<file path="config.mk">
export PLATFORM = asap7
export DESIGN_NAME = input_conditioner
export DESIGN_NICKNAME = d
export VERILOG_FILES = /design/src/rtl/input_conditioner.sv
export SDC_FILE = /design/constraint.sdc
export NUM_CORES = 1
export LEC_CHECK = 0
export BUFFER_PORTS_ARGS = -buffer_cell BUFx2_ASAP7_75t_R
export CORE_MARGIN = 1.2
export CORE_UTILIZATION = 59
export CORNER = WC
export DETAILED_ROUTE_END_ITERATION = 8
export GPL_TIMING_DRIVEN = 0
export PLACE_DENSITY = 0.85
export SLEW_MARGIN = 20
export SYNTH_ARGS = -nofsm -noshare
export SYNTH_HDL_FRONTEND = slang
export SYNTH_SLANG_ARGS = --single-unit
</file>
<file path="constraint.sdc">
# times in ps, capacitances in fF
create_clock -name clk -period 470 [get_ports clk]
set_input_delay 47 -clock clk [delete_from_list [all_inputs] [get_ports clk]]
set_output_delay 47 -clock clk [all_outputs]
set_load 2 [all_outputs]
</file>
<file path="src/rtl/input_conditioner.sv">
// Per-bit input conditioner: 2-flop synchroniser, debounce, edge pulses, toggle latch.
// Optional rise-event counter on bit 0 is enabled by defining INPUT_COND_EVENT_CNT_EN.
module input_conditioner #(
  parameter int WIDTH           = 4,
  parameter int DEBOUNCE_CYCLES = 4,
  parameter int CNT_W           = $clog2(DEBOUNCE_CYCLES + 1)
) (
  input  logic             clk,
  input  logic             rst_n,
  input  logic             ena,
  input  logic [WIDTH-1:0] raw_in,
  output logic [WIDTH-1:0] level_out,
  output logic [WIDTH-1:0] rise_pulse,
  output logic [WIDTH-1:0] fall_pulse,
  output logic [WIDTH-1:0] toggle_out,
  output logic             stable,
  output logic [7:0]       event_count
);

  localparam logic [CNT_W-1:0] CNT_MAX = CNT_W'(DEBOUNCE_CYCLES - 1);

  logic [WIDTH-1:0]            s1_d, s1_q;
  logic [WIDTH-1:0]            s2_d, s2_q;
  logic [WIDTH-1:0][CNT_W-1:0] cnt_d, cnt_q;
  logic [WIDTH-1:0]            level_d, level_q;
  logic [WIDTH-1:0]            rise_d, rise_q;
  logic [WIDTH-1:0]            fall_d, fall_q;
  logic [WIDTH-1:0]            toggle_d, toggle_q;

  // Next-state for synchroniser and per-bit debounce; the synchroniser ignores ena.
  always_comb begin
    s1_d     = raw_in;
    s2_d     = s1_q;
    cnt_d    = cnt_q;
    level_d  = level_q;
    toggle_d = toggle_q;
    rise_d   = '0;
    fall_d   = '0;
    if (ena) begin
      for (int i = 0; i < WIDTH; i++) begin
        if (s2_q[i] == level_q[i]) begin
          cnt_d[i] = '0;
        end else if (cnt_q[i] == CNT_MAX) begin
          level_d[i]  = s2_q[i];
          cnt_d[i]    = '0;
          rise_d[i]   = s2_q[i];
          fall_d[i]   = ~s2_q[i];
          toggle_d[i] = toggle_q[i] ^ s2_q[i];
        end else begin
          cnt_d[i] = cnt_q[i] + CNT_W'(1);
        end
      end
    end else begin
      cnt_d    = cnt_q;
      level_d  = level_q;
      toggle_d = toggle_q;
    end
  end

  // State registers with synchronous active-low reset.
  always_ff @(posedge clk) begin
    if (!rst_n) begin
      s1_q     <= '0;
      s2_q     <= '0;
      cnt_q    <= '0;
      level_q  <= '0;
      rise_q   <= '0;
      fall_q   <= '0;
      toggle_q <= '0;
    end else begin
      s1_q     <= s1_d;
      s2_q     <= s2_d;
      cnt_q    <= cnt_d;
      level_q  <= level_d;
      rise_q   <= rise_d;
      fall_q   <= fall_d;
      toggle_q <= toggle_d;
    end
  end

  assign level_out  = level_q;
  assign rise_pulse = rise_q;
  assign fall_pulse = fall_q;
  assign toggle_out = toggle_q;
  assign stable     = ~|cnt_q;

`ifdef INPUT_COND_EVENT_CNT_EN
  logic [7:0] event_d, event_q;

  // Counts bit-0 rises on the same edge that raises rise_pulse[0]; wraps naturally.
  always_comb begin
    if (rise_d[0]) begin
      event_d = event_q + 8'd1;
    end else begin
      event_d = event_q;
    end
  end

  // Event counter register.
  always_ff @(posedge clk) begin
    if (!rst_n) begin
      event_q <= 8'h00;
    end else begin
      event_q <= event_d;
    end
  end

  assign event_count = event_q;
`else
  assign event_count = 8'h00;
`endif

endmodule

</file>
<file path="asap7_excerpts/config.mk">
# Some lines of asap7/config.mk
# The design's config.mk overrides what is set with ?=.
export DONT_USE_CELLS          = *x1p*_ASAP7* *xp*_ASAP7*
export DONT_USE_CELLS          += SDF* ICG*
export IO_PLACER_H             ?= M4
export IO_PLACER_V             ?= M5
export MIN_ROUTING_LAYER       ?= M2
export MIN_CLK_ROUTING_LAYER   ?= M4
export MAX_ROUTING_LAYER       ?= M7
</file>
<file path="asap7_excerpts/tech.lef">
# Some lines of asap7/lef/asap7_tech_1x_201209.lef
LAYER M1
  TYPE ROUTING ;
  DIRECTION VERTICAL ;
  PITCH 0.036 ;
  WIDTH 0.018 ;
END M1
LAYER M2
  TYPE ROUTING ;
  DIRECTION HORIZONTAL ;
  WIDTH 0.018 ;
  PITCH 0.045 0.036 ;
END M2
LAYER M3
  TYPE ROUTING ;
  DIRECTION VERTICAL ;
  PITCH 0.036 ;
  WIDTH 0.018 ;
END M3
LAYER M4
  TYPE ROUTING ;
  DIRECTION HORIZONTAL ;
  PITCH 0.048 ;
  WIDTH 0.024 ;
END M4
LAYER M5
  TYPE ROUTING ;
  DIRECTION VERTICAL ;
  PITCH 0.048 ;
  WIDTH 0.024 ;
END M5
LAYER M6
  TYPE ROUTING ;
  DIRECTION HORIZONTAL ;
  PITCH 0.064 ;
  WIDTH 0.032 ;
END M6
LAYER M7
  TYPE ROUTING ;
  DIRECTION VERTICAL ;
  PITCH 0.064 ;
  WIDTH 0.032 ;
  TYPE ROUTING ;
  DIRECTION VERTICAL ;
END M7
# Some lines of asap7/lef/asap7sc7p5t_28_R_1x_220121a.lef
SITE asap7sc7p5t
  CLASS CORE ;
  SIZE 0.054 BY 0.270 ;
END asap7sc7p5t
</file>
<file path="asap7_excerpts/setRC.tcl">
# Some lines of asap7/setRC.tcl
# kohm/um and fF/um, for estimates until the routed wires are extracted.
set_layer_rc -layer M2 -resistance 4.62311E-02 -capacitance 1.84542E-01
set_layer_rc -layer M3 -resistance 3.63251E-02 -capacitance 1.53955E-01
set_layer_rc -layer M4 -resistance 2.03083E-02 -capacitance 1.89434E-01
set_layer_rc -layer M5 -resistance 1.93005E-02 -capacitance 1.71593E-01
set_layer_rc -layer M6 -resistance 1.18619E-02 -capacitance 1.76146E-01
set_layer_rc -layer M7 -resistance 1.25311E-02 -capacitance 1.47030E-01
set_wire_rc -signal -resistance 3.23151E-02 -capacitance 1.73323E-01
set_wire_rc -clock -resistance 5.13971E-02 -capacitance 1.44549E-01
</file>
<file path="asap7_excerpts/cells.lib">
/* Parts of the Liberty data used for synthesis and timing (excerpt, values as in the source). It
   holds, for a selection of cell families, the type with the most total area after synthesis. It
   also covers part of the worst setup path after layout. Some of that path's arcs have their delay
   table, with only the index points near the path's slews and loads. All files have the units and
   conditions of the first. Everything else is left out. */
/* asap7/lib/NLDM/asap7sc7p5t_INVBUF_RVT_SS_nldm_220122.lib.gz */
library (asap7sc7p5t_INVBUF_RVT_SS_nldm_211120) {
  delay_model : table_lookup;
  capacitive_load_unit (1,ff);
  leakage_power_unit : "1pW";
  time_unit : "1ps";
  voltage_unit : "1V";
  nom_temperature : 100;
  nom_voltage : 0.63;
  operating_conditions (PVT_0P63V_100C) {
    process : 1;
    temperature : 100;
    voltage : 0.63;
  }
  lu_table_template (delay_template_7x7_x1) {
    variable_1 : input_net_transition;
    variable_2 : total_output_net_capacitance;
  }
  cell (BUFx2_ASAP7_75t_R) {
    area : 0.0729;
    leakage_power () {
      value : 1885.9;
    }
    pin (Y) {
      direction : output;
      function : "A";
      timing () {
        related_pin : "A";
        timing_sense : positive_unate;
        timing_type : combinational;
        cell_rise (delay_template_7x7_x1) {
          index_1 ("20, 40");
          index_2 ("1.44, 2.88");
          values ( \
            "29.897, 35.1704", \
            "36.702, 41.9959" \
          );
        }
      }
    }
    pin (A) {
      direction : input;
      capacitance : 0.5065;
    }
  }
  cell (INVx1_ASAP7_75t_R) {
    area : 0.04374;
    leakage_power () {
      value : 707.158;
    }
    pin (Y) {
      direction : output;
      function : "!A";
    }
    pin (A) {
      direction : input;
      capacitance : 0.578766;
    }
  }
}
/* asap7/lib/NLDM/asap7sc7p5t_SEQ_RVT_SS_nldm_220123.lib */
library (asap7sc7p5t_SEQ_RVT_SS_nldm_220123) {
  lu_table_template (delay_template_7x7) {
    variable_1 : input_net_transition;
    variable_2 : total_output_net_capacitance;
  }
  cell (DFFHQNx1_ASAP7_75t_R) {
    area : 0.2916;
    leakage_power () {
      value : 3148.24;
    }
    pin (QN) {
      direction : output;
      function : "IQN";
      timing () {
        related_pin : "CLK";
        timing_sense : non_unate;
        timing_type : rising_edge;
        cell_rise (delay_template_7x7) {
          index_1 ("40, 80");
          index_2 ("2.88, 5.76");
          values ( \
            "101.323, 122.435", \
            "111.686, 132.8" \
          );
        }
      }
    }
    pin (CLK) {
      direction : input;
      capacitance : 0.446638;
    }
    pin (D) {
      direction : input;
      capacitance : 0.524726;
    }
    ff (IQN,IQNN) {
      clocked_on : "CLK";
      next_state : "!D";
    }
  }
}
/* asap7/lib/NLDM/asap7sc7p5t_SIMPLE_RVT_SS_nldm_211120.lib.gz */
library (asap7sc7p5t_SIMPLE_RVT_SS_nldm_211120) {
  lu_table_template (delay_template_7x7_x1) {
    variable_1 : input_net_transition;
    variable_2 : total_output_net_capacitance;
  }
  cell (AND4x1_ASAP7_75t_R) {
    area : 0.10206;
    leakage_power () {
      value : 1383.4;
    }
    pin (Y) {
      direction : output;
      function : "(A * B * C * D)";
      timing () {
        related_pin : "C";
        timing_sense : positive_unate;
        timing_type : combinational;
        cell_rise (delay_template_7x7_x1) {
          index_1 ("40, 80");
          index_2 ("0.72, 1.44");
          values ( \
            "49.8562, 56.3401", \
            "56.5809, 63.245" \
          );
        }
      }
    }
    pin (A) {
      direction : input;
      capacitance : 0.553061;
    }
    pin (B) {
      direction : input;
      capacitance : 0.510941;
    }
    pin (C) {
      direction : input;
      capacitance : 0.507309;
    }
    pin (D) {
      direction : input;
      capacitance : 0.526481;
    }
  }
  cell (AND5x1_ASAP7_75t_R) {
    area : 0.11664;
    pin (Y) {
      direction : output;
      function : "(A * B * C * D * E)";
      timing () {
        related_pin : "E";
        timing_sense : positive_unate;
        timing_type : combinational;
        cell_rise (delay_template_7x7_x1) {
          index_1 ("20, 40");
          index_2 ("5.76, 11.52");
          values ( \
            "94.8604, 132.645", \
            "98.1136, 135.908" \
          );
        }
      }
    }
    pin (A) {
      direction : input;
      capacitance : 0.481024;
    }
    pin (B) {
      direction : input;
      capacitance : 0.433086;
    }
    pin (C) {
      direction : input;
      capacitance : 0.431762;
    }
    pin (D) {
      direction : input;
      capacitance : 0.431474;
    }
    pin (E) {
      direction : input;
      capacitance : 0.469494;
    }
  }
  cell (NOR2x1_ASAP7_75t_R) {
    area : 0.08748;
    leakage_power () {
      value : 1352.53;
    }
    pin (Y) {
      direction : output;
      function : "(!A * !B)";
    }
    pin (A) {
      direction : input;
      capacitance : 0.940205;
    }
    pin (B) {
      direction : input;
      capacitance : 0.955654;
    }
  }
}
</file>
## Yosys cells after proc, flatten, opt, wreduce, memory -nomap -nowiden

Cells that the tools add are included.

- Register bits: 36
- Bits in latches: 0
- Bits in writable memories: 0
- ROM bits: 0
- Input port bits: 7
- Output and inout bits: 25
- Logic and storage cells: 70
- Memories: 0

- Add/sub/neg operators: 4
- $mul: 0
- Divide/modulo/power cells: 0
- Order comparisons: 0
- Equal/unequal tests: 8
- Shift operators: 0
- Multiplexer cells: 8
- Bitwise logic cells: 18
- Reductions and logical operators: 10

Operators by type and width:

| cell | count |
|---|---|
| $mux 3 | 8 |
| $reduce_or 4->1 | 4 |
| $not 1->1 | 14 |
| $add 3x1->3 const B | 4 |
| $eq 3x2->1 const B | 4 |
| $reduce_and 3->1 | 4 |
| $reduce_or 12->1 | 1 |
| $eq 1x1->1 | 4 |
| $xor 1x1->1 | 4 |
| $logic_not 1->1 | 1 |

## Longest topological paths before layout

- Depth in word-level cells: 3
- Mapped depth: 6
- Depth with buffers taken out: 4

## Worst setup path before layout

Ideal clock, no wire load.

- Kind: register to output
- From: reg cnt_q[8] (netlist bit)
- To: out stable
- Arrival time: 264.8 ps
- Data required time: 423.0 ps
- Slack: 158.2 ps
- Stages on the path, launching flop included: 4
- Buffers on the path: 0
- Path through: DFFHQNx1 -> AND4x1 -> AND5x1 -> AND5x1

- Word-level cells in the longest chain between the ends: 2

RTL lines:

| item | line | text |
|---|---|---|
| start: declaration | 24 | `logic [WIDTH-1:0][CNT_W-1:0] cnt_d, cnt_q;` |
| start signal: assignment | 73 | `cnt_q <= cnt_d;` |
| $reduce_or 12->1 | 85 | `assign stable = ~\|cnt_q;` |
| $logic_not 1->1 | 85 |  |
| end: declaration | 16 | `output logic stable,` |

Every way passes these cells.

## Worst setup path after layout

- From: reg cnt_q[5] (netlist bit)
- To: out stable

Same word-level chain as after synthesis.

## Cells and area after synthesis, for the excerpt's cell types

Cells by type:

| library cell | count | area (um2) |
|---|---|---|
| DFFHQNx1 | 36 | 10.498 |
| NOR2x1 | 17 | 1.487 |
| INVx1 | 30 | 1.312 |
| AND4x1 | 10 | 1.021 |
| BUFx2 | 14 | 1.021 |
| AND5x1 | 3 | 0.350 |
| types not in the excerpt (16) | 61 | 6.255 |
| all cells | 171 | 21.943 |

## Slew, load and delay along the final worst setup path

Loads are pin plus wire capacitance. Wire resistance can move a delay away from a plain table lookup.

- Kind: register to output
- Clock arrival at the launching flip-flop: 76.7 ps

Arcs:

| library cell | timing arc | edges | input wire delay (ps) | input transition (ps) | fanout | load capacitance (fF) | arc delay (ps) | arrival at the output (ps) |
|---|---|---|---|---|---|---|---|---|
| DFFHQNx1 | CLK -> QN | rise -> rise | 0.0 | 49.1 | 4 | 3.00 | 104.5 | 181.2 |
| AND4x1 | C -> Y | rise -> rise | 0.1 | 61.0 | 1 | 0.55 | 51.8 | 233.1 |
| AND5x1 | E -> Y | rise -> rise | 0.0 | 21.0 | 1 | 0.52 | 60.7 | 293.8 |
| AND5x1 | E -> Y | rise -> rise | 0.0 | 23.8 | 1 | 0.71 | 62.3 | 356.2 |
| BUFx2 | A -> Y | rise -> rise | 0.1 | 26.2 | 1 | 2.20 | 34.7 | 391.0 |

- Arrival time: 391.2 ps
- Data required time: 423.0 ps
- Slack: 31.8 ps

==> results.md <==
- Final Hold Viols: 0
- Filler cell count: 183
- Die X-Extent: 8.50 µm
- Fin area: 26.1 µm²
- Total iterations of the first detailed-routing run: 2
- Int Pwr: 0.0911 mW
- Number of I/O port buffers: 22
- Slew Limit Headroom: 58.4%
- Worst-path cell chain: AND4x1 -> AND5x1 -> AND5x1 -> BUFx2
- Hold slack: 17.6 ps
- Endpoint kind of the worst setup timing path: output pin
- Final wirelength: 350 µm
- Post-route clock period utilization: 93.2%
- Synth top cells by count: DFFHQNx1, INVx1, NOR2x1
- Top cells by area, synth: DFFHQNx1, NOR2x1, INVx1
- Crit path max fanout: 4
- Layout Skew: 7.35 ps
- Post-DP Area: 25.1 µm²
- Fin. max-slew vios: 0
- Share of the synthesized area in the top cell type: 47.8%
- Power Total: 0.120 mW
- Row count: 22
- Max stage delay on crit path: 105 ps
- Yosys warns: 1
- Max Fclk: 2.28 GHz
- DRC Markers: 0
- CTS root buffer: BUFx2
- Die Y: 8.50 µm
- Clock Power Share: 30.8%
- Yosys cell types: 22
- Hold depth: 3
- Hold crit path type: input port to register
- Most used flip-flop cell after synthesis: DFFHQNx1
- Maxcap violations: 0
- Syn avg cell area: 0.128 µm²
- Initial Util: 61.1%
- Leakage: 347 nW
- Final min period: 438 ps
- Resized cells post-CTS: 0
- Total GRT Usage: 6.61%
- Layout area overhead: 18.7%
- Global-route wire length before repair: 583 µm
- Yosys reg bits: 36
- CTS Hold Buffers Added: 4
- Fin util: 72.5%
- CTS clock-pin slew for the worst setup and hold paths: 49 ps
- Status: completed
- WP data required: 423 ps
- Cell Area, Synth: 21.9 µm²
- Unrepaired setup endpoints after global routing: no
- Iteration-0 DRC Markers: 12
- Comb power frac: 8.3%
- Setup bufs post-CTS: 0
- Clk sinks: 36
- Reg power frac: 60.9%
- Num CTS Buffers: 5
- R2R depth: 4
- Post-route antenna net violation count: 0
- Switching Fraction: 23.5%
- Die Area: 72.2 µm²
- Sequential-to-total area share from yosys stat: 47.8%
- Post-Syn Instances: 171
- Vias in the first global route: 1,425
- H-tree levels: 2
- PwrDens: 4590 mW/mm²
- CTS tree: done
- Kind of critical path: register to output pin
- Startpoint Class: register
- Max VDD drop: 1.49 mV
- Arrival time worst endpoint: 391 ps
- Routed len/inst: 1.37 µm
- Setup total negative slack: 0 ps
- Share of layout cells above drive strength 1: 37.7%
- Worst-margin pin slew: 133 ps
- Area of the core: 35.9 µm²
- Vias per cell: 5.75
- Switch Pwr: 0.0281 mW
- Top-count cell post-synth: DFFHQNx1
- Dpl hpwl: 263 µm
- RD Place Congestion: 0.527
- Largest net degree at the start of global routing: 11
- Synth area leader: DFFHQNx1
- Final setup viols: 0
- IO Pins: 32
- Vias: 1,472
- Worst skew pair latency: 77 ps
- Grt total ovfl: 0
- Ys async rst share: 0%
- Worst path slowest cell: DFFHQNx1
- CTS max path bufs: 2
- Cell mode on critical path: AND5x1
- Total Nets Final: 218
- ANT cells: 0
-- metal layers --
metal	track usage, %	up-vias	wire length, µm
M2	12.1	757	119
M7	0	-	0
M4	3.37	25	34
M6	0	0	0
M5	2.78	0	19
M3	14.0	79	176
M1	-	611	-
-- power by group through the flow --
stage	clock (mW)	combinational (mW)	sequential, mW
CTS	0.0373	0.00984	0.0728
global route	0.0397	0.0105	0.0729
floorplan	0	0.00778	0.0758
detailed placement	0	0.00938	0.0759
global placement	0	0.00925	0.0759
finish	0.0368	0.00994	0.0728
-- layout by cell type, fill, tap and decap left out --
cell type,instances
XNOR2x2,2
OR3x1,1
OAI21x1,4
BUFx6f,2
AND3x2,3
BUFx2,47
TIELOx1,8
INVx5,1
AND4x1,10
NOR2x1,17
AND3x1,6
BUFx4f,1
XOR2x2,3
AND5x1,3
NAND2x1,6
INVx1,30
OA21x2,8
OR4x1,5
AND2x2,7
OR2x2,2
DFFHQNx1,36
OA211x2,4
AO21x1,6
-- state kept, by name, summed over array words and instances, names as in the netlist --
register    cells
rise_pulse      4
s2_q            4
toggle_out      4
fall_pulse      4
level_out       4
s1_q            4
cnt_q          12
-- per-stage QoR --
stage / setup WS [ps] / std cells
5_1_grt: 13.7 / 256
2_1_floorplan: 158 / 178
3_5_place_dp: 125 / 244
3_3_place_gp: 124 / 244
4_1_cts: 29.8 / 256
6_report: 31.8 / 256
-- layout make-up --
| class | count | area (µm²) | share of cell area [%] |
|---|---|---|---|
| clock buffers | 8 | 0.627 | 2.41 |
| multi-input cells | 87 | 8.68 | 33.3 |
| flip-flops and latches | 36 | 10.5 | 40.3 |
| repair buffers | 26 | 1.90 | 7.27 |
| tie cells | 8 | 0.350 | 1.34 |
| plain buffers | 16 | 1.31 | 5.04 |
| well taps | 44 | 1.28 | 4.92 |
| inverters | 31 | 1.41 | 5.43 |
-- worst max-delay path, delay by kind of cell (launching register included) --
family,cells,cell delay (ps)
and+or+nand+nor,3,175
DFF,1,105
buffers and inverters,1,35
-- worst paths after layout --
path                  start           end  slack, ps
setup / recovery   cnt_q[5]        stable         32
hold / removal    raw_in[1]       s1_q[1]         18
setup reg to reg   cnt_q[6]  level_out[2]        155
hold reg to reg     s1_q[0]       s2_q[0]         68
-- logic make-up after synthesis --
| family | count (synthesis) | share of synthesized area [%] |
|---|---|---|
| XOR/XNOR | 5 | 3.65 |
| buffers and inverters | 47 | 12.4 |
| AND/OR/NAND/NOR | 60 | 25.5 |
| other | 1 | 0.199 |
| flip-flops | 36 | 47.8 |
| AO/OA/AOI/OAI | 22 | 10.4 |
(Power assumes the default switching activity.)
